## src/rtl/alu_pkg.sv

```systemverilog
// rtl/alu_pkg.sv - shared constants and types for the ALU sharing arbiter.
package alu_pkg;

  localparam int WIDTH_DEF = 32;
  localparam int OP_W_DEF  = 3;

  localparam logic [2:0] ALU_ADD = 3'b000;
  localparam logic [2:0] ALU_SUB = 3'b001;
  localparam logic [2:0] ALU_AND = 3'b010;
  localparam logic [2:0] ALU_OR  = 3'b011;
  localparam logic [2:0] ALU_SRL = 3'b100;
  localparam logic [2:0] ALU_SRA = 3'b101;

  typedef enum logic [1:0] {
    S_IDLE = 2'd0,
    S_EXEC = 2'd1,
    S_RESP = 2'd2
  } state_t;

endpackage

```

## src/rtl/rr_arb2.sv

```systemverilog
// rtl/rr_arb2.sv - two-way combinational round-robin grant.
module rr_arb2 (
  input  logic valid0_i,
  input  logic valid1_i,
  input  logic last_grant_i,
  output logic gnt0_o,
  output logic gnt1_o
);

  // On a tie the requester that was not served last wins.
  assign gnt0_o = valid0_i & (~valid1_i | last_grant_i);
  assign gnt1_o = valid1_i & (~valid0_i | ~last_grant_i);

endmodule

```

## src/rtl/alu_share_arbiter.sv

```systemverilog
// rtl/alu_share_arbiter.sv - shares one external ALU between two requesters
// with round-robin arbitration, registered operands and registered result.
module alu_share_arbiter
  import alu_pkg::*;
#(
  parameter int WIDTH = WIDTH_DEF,
  parameter int OP_W  = OP_W_DEF
) (
  input  logic             clk,
  input  logic             reset_n,
  input  logic             req0_valid,
  output logic             req0_ready,
  input  logic [WIDTH-1:0] req0_a,
  input  logic [WIDTH-1:0] req0_b,
  input  logic [OP_W-1:0]  req0_op,
  output logic             rsp0_valid,
  input  logic             rsp0_ready,
  output logic [WIDTH-1:0] rsp0_c,
  input  logic             req1_valid,
  output logic             req1_ready,
  input  logic [WIDTH-1:0] req1_a,
  input  logic [WIDTH-1:0] req1_b,
  input  logic [OP_W-1:0]  req1_op,
  output logic             rsp1_valid,
  input  logic             rsp1_ready,
  output logic [WIDTH-1:0] rsp1_c,
  output logic [WIDTH-1:0] alu_a,
  output logic [WIDTH-1:0] alu_b,
  output logic [OP_W-1:0]  alu_op,
  input  logic [WIDTH-1:0] alu_c
);

  state_t           state_q;
  logic             last_grant_q;
  logic             owner_q;
  logic [WIDTH-1:0] alu_a_q;
  logic [WIDTH-1:0] alu_b_q;
  logic [OP_W-1:0]  alu_op_q;
  logic [WIDTH-1:0] result_q;
  logic             rsp0_valid_q;
  logic             rsp1_valid_q;

  logic gnt0, gnt1;
  logic rsp_hs;

  rr_arb2 u_arb (
    .valid0_i     (req0_valid),
    .valid1_i     (req1_valid),
    .last_grant_i (last_grant_q),
    .gnt0_o       (gnt0),
    .gnt1_o       (gnt1)
  );

  assign req0_ready = (state_q == S_IDLE) & gnt0;
  assign req1_ready = (state_q == S_IDLE) & gnt1;

  assign rsp_hs = owner_q ? (rsp1_valid_q & rsp1_ready) : (rsp0_valid_q & rsp0_ready);

  always_ff @(posedge clk or negedge reset_n) begin
    if (!reset_n) begin
      state_q      <= S_IDLE;
      last_grant_q <= 1'b1;
      owner_q      <= 1'b0;
      alu_a_q      <= '0;
      alu_b_q      <= '0;
      alu_op_q     <= '0;
      result_q     <= '0;
      rsp0_valid_q <= 1'b0;
      rsp1_valid_q <= 1'b0;
    end else begin
      case (state_q)
        S_IDLE: begin
          if (req0_valid && req0_ready) begin
            alu_a_q  <= req0_a;
            alu_b_q  <= req0_b;
            alu_op_q <= req0_op;
            owner_q  <= 1'b0;
            state_q  <= S_EXEC;
          end else if (req1_valid && req1_ready) begin
            alu_a_q  <= req1_a;
            alu_b_q  <= req1_b;
            alu_op_q <= req1_op;
            owner_q  <= 1'b1;
            state_q  <= S_EXEC;
          end
        end
        S_EXEC: begin
          // Operands have been stable at the ALU for a full cycle here.
          result_q     <= alu_c;
          rsp0_valid_q <= ~owner_q;
          rsp1_valid_q <= owner_q;
          state_q      <= S_RESP;
        end
        S_RESP: begin
          if (rsp_hs) begin
            rsp0_valid_q <= 1'b0;
            rsp1_valid_q <= 1'b0;
            last_grant_q <= owner_q;
            state_q      <= S_IDLE;
          end
        end
        default: begin
          state_q      <= S_IDLE;
          rsp0_valid_q <= 1'b0;
          rsp1_valid_q <= 1'b0;
        end
      endcase
    end
  end

  assign alu_a      = alu_a_q;
  assign alu_b      = alu_b_q;
  assign alu_op     = alu_op_q;
  assign rsp0_valid = rsp0_valid_q;
  assign rsp1_valid = rsp1_valid_q;
  assign rsp0_c     = result_q;
  assign rsp1_c     = result_q;

endmodule
```

## config.mk

```make
export PLATFORM = asap7
export DESIGN_NAME = alu_share_arbiter
export DESIGN_NICKNAME = d
export VERILOG_FILES = /design/src/rtl/alu_pkg.sv /design/src/rtl/rr_arb2.sv /design/src/rtl/alu_share_arbiter.sv
export SDC_FILE = /design/constraint.sdc
export NUM_CORES = 1
export LEC_CHECK = 0
export ABC_AREA = 1
export ABC_CLOCK_PERIOD_IN_PS = 400
export BUFFER_PORTS_ARGS = -buffer_cell BUFx2_ASAP7_75t_R
export CAP_MARGIN = 10
export CORE_MARGIN = 0.75
export CORE_UTILIZATION = 45
export CORNER = TC
export DETAILED_ROUTE_END_ITERATION = 6
export PLACE_DENSITY_LB_ADDON = 0.12
export SYNTH_ARGS = -nofsm -noshare
export SYNTH_HDL_FRONTEND = slang
export SYNTH_HIERARCHICAL = 1
export SYNTH_MINIMUM_KEEP_SIZE = 0
export SYNTH_SLANG_ARGS = --single-unit
```

## constraint.sdc

```tcl
# times in ps, capacitances in fF
create_clock -name clk -period 400 [get_ports clk]
set_input_delay 40 -clock clk [delete_from_list [all_inputs] [get_ports clk]]
set_output_delay 40 -clock clk [all_outputs]
set_load 2 [all_outputs]
```

==> results of run 1 <==
-- final cells by class --
type | count | area share
Sequential cell | 105 | 0.2816
Multi-Input combinational cell | 359 | 0.3443
Clock inverter | 7 | 0.009698
Tie cell | 105 | 0.03250
Tap cell | 110 | 0.02270
Clock buffer | 9 | 0.006500
Timing Repair Buffer | 504 | 0.2668
Inverter | 115 | 0.03590
-- per-layer routing --
| metal | wire (µm) | part of all wire |
|---|---|---|
| M2 | 753 | 0.34 |
| M3 | 1028 | 0.47 |
| M4 | 286 | 0.13 |
| M5 | 121 | 0.055 |
| M6 | 5 | 0.0023 |
| M7 | 0 | 0 |
-- cell families after synthesis --
| group | Yosys count | synth area share |
|---|---|---|
| flops | 105 | 0.3925 |
| other cells | 1 | 0.0004313 |
| simple gates | 183 | 0.2870 |
| buf+inv | 191 | 0.1272 |
| compound gates | 176 | 0.1928 |
-- power by group --
group / switching, mW / internal, mW / total [mW]
combinational: 0.679 / 0.596 / 1.28
clock: 0.117 / 0.0529 / 0.170
sequential: 0.0695 / 0.529 / 0.599
-- layout by cell type (no fill, tap or decap), drive strengths merged, types with 3 or more instances in the layout --
cell type,count
BUF,513
INV,119
DFFASRHQN,105
TIEHI,105
NOR2,104
OAI21,73
AOI21,69
NAND3,68
AO21,33
NAND2,7
CKINVDC,3
-- path summary, 6_finish.rpt --
kind	startpoint	end	slack (ps)	depth (start not counted)
max in group asynchronous	reset_n	rsp0_c[14]	270	4
worst max register to register	state_q[0]	alu_b[31]	54	7
min in group asynchronous	reset_n	rsp0_c[8]	10	3
worst min-delay path	req1_a[1]	alu_a[1]	4	4
worst min register to register	rsp0_valid	rsp0_valid	56	1
worst max-delay path	state_q[0]	alu_b[31]	54	7
-- worst min-delay path, stage by stage --
cell	delay, ps
BUFx2	16
AOI21x1	11
OAI21x1	9
BUFx2	18
-- flip-flops by register name (all words and copies together), names as in the netlist --
register,flops
rsp0_c,32
state_q,2
last_grant_q,1
alu_op,3
alu_b,32
rsp1_valid,1
owner_q,1
alu_a,32
rsp0_valid,1
-- stage by stage --
step,utilization,setup slack [ps],instances,hold slack (ps)
after global placement,0.5652,98.62,1113,57.74
final,0.6362,54.24,1314,4.495
after floorplan,-,130.3,760,13.33
after CTS,0.6303,77.62,1296,0.1829
after detailed placement,0.5652,92.66,1113,57.62
after global routing,0.6362,40.25,1314,0.3628
==> impl_metrics.toml, run 1 <==
[outcome]
status = "completed"

[yosys]
async_flop_share = 1.000
synth_area_leaders = "DFFASRHQNx1, NAND3x2, NOR2x1"
yosysTopAreaCell = "DFFASRHQNx1"
syn_area_um2 = 101.4
ys_types = 24
synth_commonest_cells = "INVx1, DFFASRHQNx1, NOR2x1, OAI21x1, AOI21x1"
yosysWarningCount = 33
ys.flop_type = "DFFASRHQNx1"
synth_top_area_frac = 0.3925
ys_ff_latch = 105
syn_avg_cell_area_um2 = 0.1546
syn_inst = 656
synth_most_common_cell = "INVx1"
seq_area_frac_synth = 0.3925

[grt]
grt_pass1_vias = 7664
grt_util_m3 = 0.1990
grt-busiest-layer = "M2"
grt_pass1_wl_mm = 3.481
grt_max_degree = 68
grt_usage = 0.09940
m4_usage = 0.03971
m2_usage = 0.2149
grt_overflow_total = 0

[worst_setup_path]
crit_top_cell = "NAND2x2"
cp_top_family = "simple AND/OR/NAND/NOR gates"
crit_fanout = 40
crit_path_max_incr_delay_ps = 95
crit_type = "register to register"
worstSetupEndpointType = "register"
required_ps = 451
crit_chain = "NAND2x2 -> NOR2x2 -> NAND2x2 -> BUFx10 -> NOR2x1 -> OAI21x1 -> BUFx2"
cp.buffers_inverters = 2
worstPathArrival_ps = 397
cp-start-kind = "register"
cpMaxStageDelayCell = "DFFASRHQNx1"

[die]
num_rows = 55
io_pins = 307
die-width_um = 16.51
die_area_um2 = 272.6
initial_utilization = 0.4565
die_h_um = 16.51
coreArea_um2 = 222.1

[drt]
drc = 0
wl_per_cell_um = 1.670
first_pass_iters = 4
final_antenna_net_count = 0
wirelength_mm = 2.195
drt_iter0_markers = 61
vias_per_cell = 5.823
vias = 7652

[placement]
routabilityCongestion = 0.5487
placed_area_um2 = 125.5
io_buffers = 306
dp_hpwl_mm = 1.598

[final_layout]
final_cell_area_um2 = 141.3
regArea_um2 = 39.80
area_growth_syn_to_layout_pct = 39.37
fin_nets = 1371
diodes = 0
multiInputGateArea_um2 = 48.65
drive_gt1_frac = 0.4892
nFillCells = 1258

[power_and_ir_drop]
total_power_mw = 2.044
power_density_nw_per_um2 = 14460
power_leakage_nw = 95.07
max-vdd-ir-drop_v = 0.004071

[timing]
setup_violations = 0
hold_viol_final = 0
tightestPinTransition_ps = 187.0
skew_ps = 5.077
max_slew_margin = 0.4157
max_freq_mhz = 2892
rsz0062_at_grt = "false"
final.period_utilization = 0.8644
fin_crit_ps = 345.8
final-max-slew-violation-count = 0
final.setup.tns_ps = 0

[cts]
numCtsBuffers = 9
clk_pin_slew_ps = 34
cts_tree = "built"
htreeDepth = 3
cts.sink_count = 105
cts_setup_buffers = 0
cts.path.max_buffers = 2
root_buffer = "BUFx4"
ctsHoldBuffers = 167
cts_resized = 0
clk_latency_ps = 67

[min_path]
hp-class = "input pin to register"

[flow_run]
drv_cap = 0
Note: power is estimated with default switching activity, not from simulation.
==> inputs of run 2 (changes only) <==
==> constraint.sdc (replaced) <==
# times in ps, capacitances in fF
create_clock -name clk -period 400 [get_ports clk]
set_input_delay 80 -clock clk [delete_from_list [all_inputs] [get_ports clk]]
set_output_delay 80 -clock clk [all_outputs]
set_load 2 [all_outputs]
==> run 2 against run 1 <==
  * Clock skew shrank 0.80 ps
  * Worst hold slack improved by 6.8 ps
  * Cell area decreased by 9.5%
  * Sequential cell count unchanged
  * Maximum frequency up 2.9%
  * Critical path depth is 1 lower
  * Final cell count decreased by 14%
  * Worst setup slack better by 9.9 ps
  * Largest power group unchanged
  * Critical endpoint is now alu_b[8]
  * Count of clock-buffer cells in the layout is 2 higher
  * Clock power hardly changed
==> impl_metrics.toml, run 2 (synthesized netlist as in run 1, its figures left out) <==
[cts]
clk_latency_ps = 67
cts_resized = 0
cts.path.max_buffers = 2
ctsHoldBuffers = 0
numCtsBuffers = 9
htreeDepth = 3
root_buffer = "BUFx4"
cts_setup_buffers = 0
cts.sink_count = 105
cts_tree = "built"
clk_pin_slew_ps = 32

[power_and_ir_drop]
clockPowerShare = 0.088
power_leakage_nw = 83.49
total_power_mw = 1.901
power_switching_mw = 0.8210
power_density_nw_per_um2 = 14870
p_comb_frac = 0.597
sequentialPowerShare = 0.315
switching_share = 0.4318
max-vdd-ir-drop_v = 0.004327
intPower_mw = 1.080

[final_layout]
final_cell_area_um2 = 127.9
area_growth_syn_to_layout_pct = 26.08
fin_util = 0.5756
final_cell_mix = "BUFx2, INVx1, DFFASRHQNx1, TIEHIx1, NOR2x1"
nFillCells = 1237
diodes = 0
fin_cells = 1131
final_common_cell = "BUFx2"
fin_nets = 1188
drive_gt1_frac = 0.3976

[timing]
final-max-slew-violation-count = 0
hold_slack_ps = 11.30
fin_crit_ps = 335.9
skew_ps = 4.274
tightestPinTransition_ps = 157.0
final.period_utilization = 0.8397
max_freq_mhz = 2977
hold_viol_final = 0
final.setup.tns_ps = 0
setup_violations = 0
rsz0062_at_grt = "false"
max_slew_margin = 0.5094
setup_slack_ps = 64.13

[placement]
placedCellCount = 1115
io_buffers = 306
dp_hpwl_mm = 1.606
placed_area_um2 = 126.0
pre_cts_slack_ps = 57.97
routabilityCongestion = 0.5474

[die]
die_h_um = 16.51
die-width_um = 16.51
die_area_um2 = 272.6
io_pins = 307
coreArea_um2 = 222.1
num_rows = 55
initial_utilization = 0.4565

[worst_setup_path]
regToRegSetupSlack_ps = 64
ff2ff_path_depth = 6
r2r_end = "alu_b[8]"
crit_fanout = 37
worstSetupEndpointType = "register"
worstPathArrival_ps = 384
required_ps = 448
cp-start-kind = "register"
crit_type = "register to register"
worstReg2RegStart = "state_q[0]"

[grt]
grt_usage = 0.09498
grt_pass1_vias = 6712
grt_pass1_wl_mm = 3.284
grt_max_degree = 68
grt_overflow_total = 0

[drt]
vias_per_cell = 6.048
final_antenna_net_count = 0
wl_per_cell_um = 1.853
drt_iter0_markers = 137
vias = 6840
wirelength_mm = 2.096
drc = 0
first_pass_iters = 3

[min_path]
hp-class = "input pin to asynchronous set/reset pin"

[flow_run]
drv_cap = 0

[outcome]
status = "completed"
## run 2: cell type report
type                            instances  area, µm²  share of cell area
Tie cell                              105      4.593             0.03592
Sequential cell                       105      39.80              0.3113
Timing Repair Buffer                  321      24.68              0.1931
Multi-Input combinational cell        359      48.65              0.3805
Clock inverter                          5     0.6707            0.005246
Inverter                              115      5.074             0.03969
Clock buffer                           11      1.166            0.009123
Tap cell                              110      3.208             0.02509
## run 2: power by group through the flow
| stage | combinational (mW) | clock, mW | sequential [mW] |
|---|---|---|---|
| CTS | 1.15 | 0.172 | 0.599 |
| floorplan | 0.899 | 0 | 0.602 |
| global route | 1.20 | 0.180 | 0.607 |
| global placement | 1.14 | 0 | 0.609 |
| finish | 1.14 | 0.168 | 0.598 |
| detailed placement | 1.14 | 0 | 0.610 |
## run 2: worst max-delay path by stage
| stage | end | startpoint | slack, ps |
|---|---|---|---|
| final | alu_b[8] | state_q[0] | 64 |
| after global routing | alu_b[8] | state_q[0] | 53 |
| after detailed placement | alu_b[13] | req0_valid | 58 |
| after CTS | req0_ready | state_q[0] | 67 |
| after floorplan | alu_a[3] | last_grant_q | 130 |
| after global placement | alu_b[10] | req0_valid | 63 |
## run 2: layer usage
metal  vias to the layer above  GRT usage  routed length, µm
M7                           -          0                  0
M6                           0          0                  0
M5                           0    0.03191                118
M4                         153    0.04457                291
M3                         454     0.1760                926
M2                        3641     0.2178                761
M1                        2592          -                  -
## run 2: worst max-delay path: stages (launching register included)
cell         delay, ps
DFFASRHQNx1         96
NAND2x2             37
NOR2x2              22
NAND2x2             23
BUFx6f              51
NOR2x1              33
OAI21x1             19
==> inputs of run 3 (changes only) <==
--- a/config.mk
+++ b/config.mk
@@ -5,8 +5,8 @@
 export SDC_FILE = /design/constraint.sdc
 export NUM_CORES = 1
 export LEC_CHECK = 0
-export ABC_AREA = 1
-export ABC_CLOCK_PERIOD_IN_PS = 400
+export ABC_AREA = 0
+export ABC_CLOCK_PERIOD_IN_PS = 316
 export BUFFER_PORTS_ARGS = -buffer_cell BUFx2_ASAP7_75t_R
 export CAP_MARGIN = 10
 export CORE_MARGIN = 0.75
==> constraint.sdc (replaced) <==
# times in ps, capacitances in fF
create_clock -name clk -period 316 [get_ports clk]
set_input_delay 63.2 -clock clk [delete_from_list [all_inputs] [get_ports clk]]
set_output_delay 63.2 -clock clk [all_outputs]
set_load 2 [all_outputs]
==> run 3 against run 2 <==
  * Cell area down 13%
  * Global-route usage rose by 0.40 points
  * Combinational power shrank 12%
  * Non-clock buffer count rose by 8
  * Critical path type unchanged
  * Worst setup slack lost 38 ps
  * Maximum frequency grew 16%
  * Synthesized cell count shrank 2.1%
  * Synthesized area fell by 19%
  * Total power up 6.5%
  * Sequential cell count stayed put
==> impl_metrics.toml, run 3 <==
[timing]
max_slew_margin = 0.5487
final.period_utilization = 0.9177
final.setup.tns_ps = 0
skew_ps = 4.472
setup_violations = 0
final-max-slew-violation-count = 0
fin_crit_ps = 290.0
max_freq_mhz = 3448
hold_viol_final = 0
rsz0062_at_grt = "false"
tightestPinTransition_ps = 144.4

[final_layout]
final_common_cell = "BUFx2"
diodes = 0
area_growth_syn_to_layout_pct = 34.62
fin_nets = 1188
drive_gt1_frac = 0.4137
final_cell_mix = "BUFx2, INVx1, DFFASRHQNx1, TIEHIx1"

[die]
die_h_um = 15.05
coreArea_um2 = 178.6
initial_utilization = 0.4627
num_rows = 49
die_area_um2 = 226.5
io_pins = 307
die-width_um = 15.05

[yosys]
synth_commonest_cells = "INVx1, DFFASRHQNx1, AOI21x1, OA211x2, NAND2x1"
synth_most_common_cell = "INVx1"
syn_area_um2 = 82.64
yosysTopAreaCell = "DFFASRHQNx1"
ys_ff_latch = 105
syn_avg_cell_area_um2 = 0.1287
syn_inst = 642
ys.flop_type = "DFFASRHQNx1"
async_flop_share = 1.000
synth_top_area_frac = 0.4817
yosysWarningCount = 33
synth_area_leaders = "DFFASRHQNx1, AOI21x1, OA211x2"
seq_area_frac_synth = 0.4817
ys_types = 24

[drt]
drt_iter0_markers = 134
vias = 6571
final_antenna_net_count = 0
wl_m4_um = 252
first_pass_iters = 4
routed-wl-m3_um = 805
drc = 0
wl_per_cell_um = 1.651
wl_m2_um = 655
vias_per_cell = 5.877
wirelength_mm = 1.846

[worst_setup_path]
worstSetupEndpointType = "register"
cp_top_family = "compound AO/OA/AOI/OAI gates"
cp-start-kind = "register"
crit_top_cell = "BUFx6f"
cpMaxStageDelayCell = "DFFASRHQNx1"
cp.buffers_inverters = 3
regToRegSetupSlack_ps = 26
worstPathArrival_ps = 337
crit_fanout = 18
required_ps = 363
crit_chain = "INVx1 -> OA21x2 -> AND4x1 -> BUFx6f -> BUFx6f -> NAND2x1 -> OA211x2 -> AOI21x1"
crit_type = "register to register"
crit_path_max_incr_delay_ps = 59

[cts]
cts_tree = "built"
htreeDepth = 3
numCtsBuffers = 9
cts.sink_count = 105
root_buffer = "BUFx4"
clk_latency_ps = 66
clk_pin_slew_ps = 29
cts_resized = 0
cts.path.max_buffers = 2

[min_path]
hp-class = "input pin to asynchronous set/reset pin"

[flow_run]
drv_cap = 0

[power_and_ir_drop]
power_switching_mw = 0.7992
power_leakage_nw = 79.12
intPower_mw = 1.225
total_power_mw = 2.024
clockPowerShare = 0.101
switching_share = 0.3948
power_density_nw_per_um2 = 18190
p_comb_frac = 0.496
sequentialPowerShare = 0.404
max-vdd-ir-drop_v = 0.005007

[placement]
dp_hpwl_mm = 1.482
io_buffers = 306
routabilityCongestion = 0.5543

[grt]
grt_max_degree = 67
grt_overflow_total = 0
grt_usage = 0.09895
grt_pass1_vias = 6290
grt_pass1_wl_mm = 2.906

[outcome]
status = "completed"
run 3: changes by cell type after synthesis, moves of 9 or more:
cell / delta
OAI21x1: -72
NOR2x1: -69
OA211x2: +67
INVx1: +63
NAND2x1: +62
NAND3x2: -59
BUFx12f: -9
BUFx2: +9
NAND3x1: -9
run 3: layout make-up:
type,instances,area [µm²]
fill,1103,67.36
sequential,105,39.80
multi-input combinational,289,29.51
timing repair buffer,329,25.14
inverter,177,7.771
tie,105,4.593
tap,98,2.858
clock buffer,13,1.414
clock inverter,2,0.1604
run 3: routing by layer:
layer  share of wire  global-route usage  up-vias
M6                 0                   0        0
M5             0.072             0.04408        0
M1                 -                   -     2584
M3              0.44              0.1822      469
M4              0.14             0.05693      169
M7                 0                   0        -
M2              0.35              0.2086     3349
run 3: worst paths after layout:
kind,startpoint,to,depth (start not counted)
min,reset_n,alu_a[18],2
max in group asynchronous,reset_n,rsp0_c[31],3
max,last_grant_q,alu_a[0],8
min in group clk,alu_c[21],rsp0_c[21],2
max reg2reg,last_grant_q,alu_a[0],8
min reg2reg,alu_a[16],alu_a[16],1
run 3: cells by family (layout without fill, tap and decap cells):
logic type	after synthesis	count (layout)	synth area share
simple gates	113	113	0.1201
compound gates	176	176	0.2369
flops	105	105	0.4817
buf+inv	247	521	0.1607
other cells	1	105	0.0005293
run 3: power groups by stage:
stage / clock (mW) / sequential [mW] / combinational, mW
2_1_floorplan: 0 / 0.809 / 0.714
3_3_place_gp: 0 / 0.830 / 1.01
3_5_place_dp: 0 / 0.829 / 1.01
4_1_cts: 0.209 / 0.818 / 1.01
5_1_grt: 0.220 / 0.829 / 1.06
6_report: 0.204 / 0.817 / 1.00
run 3: metrics by stage:
stage | cells | utilization | hold slack, ps | instance area, µm² | setup slack, ps
floorplan | 746 | - | 36.53 | 87.19 | 35.08
global placement | 1102 | 0.6136 | 57.50 | 109.6 | 13.90
detailed placement | 1102 | 0.6136 | 57.71 | 109.6 | 12.54
CTS | 1118 | 0.6229 | 8.296 | 111.2 | 27.05
global route | 1118 | 0.6229 | 4.635 | 111.2 | 16.54
finish | 1118 | 0.6229 | 8.073 | 111.2 | 26.00
run 3: timing repair:
action | in CTS | in global routing
setup buffers | 0 | 0
hold buffers | 1 | 0
endpoints found under the hold margin | 16 | 0
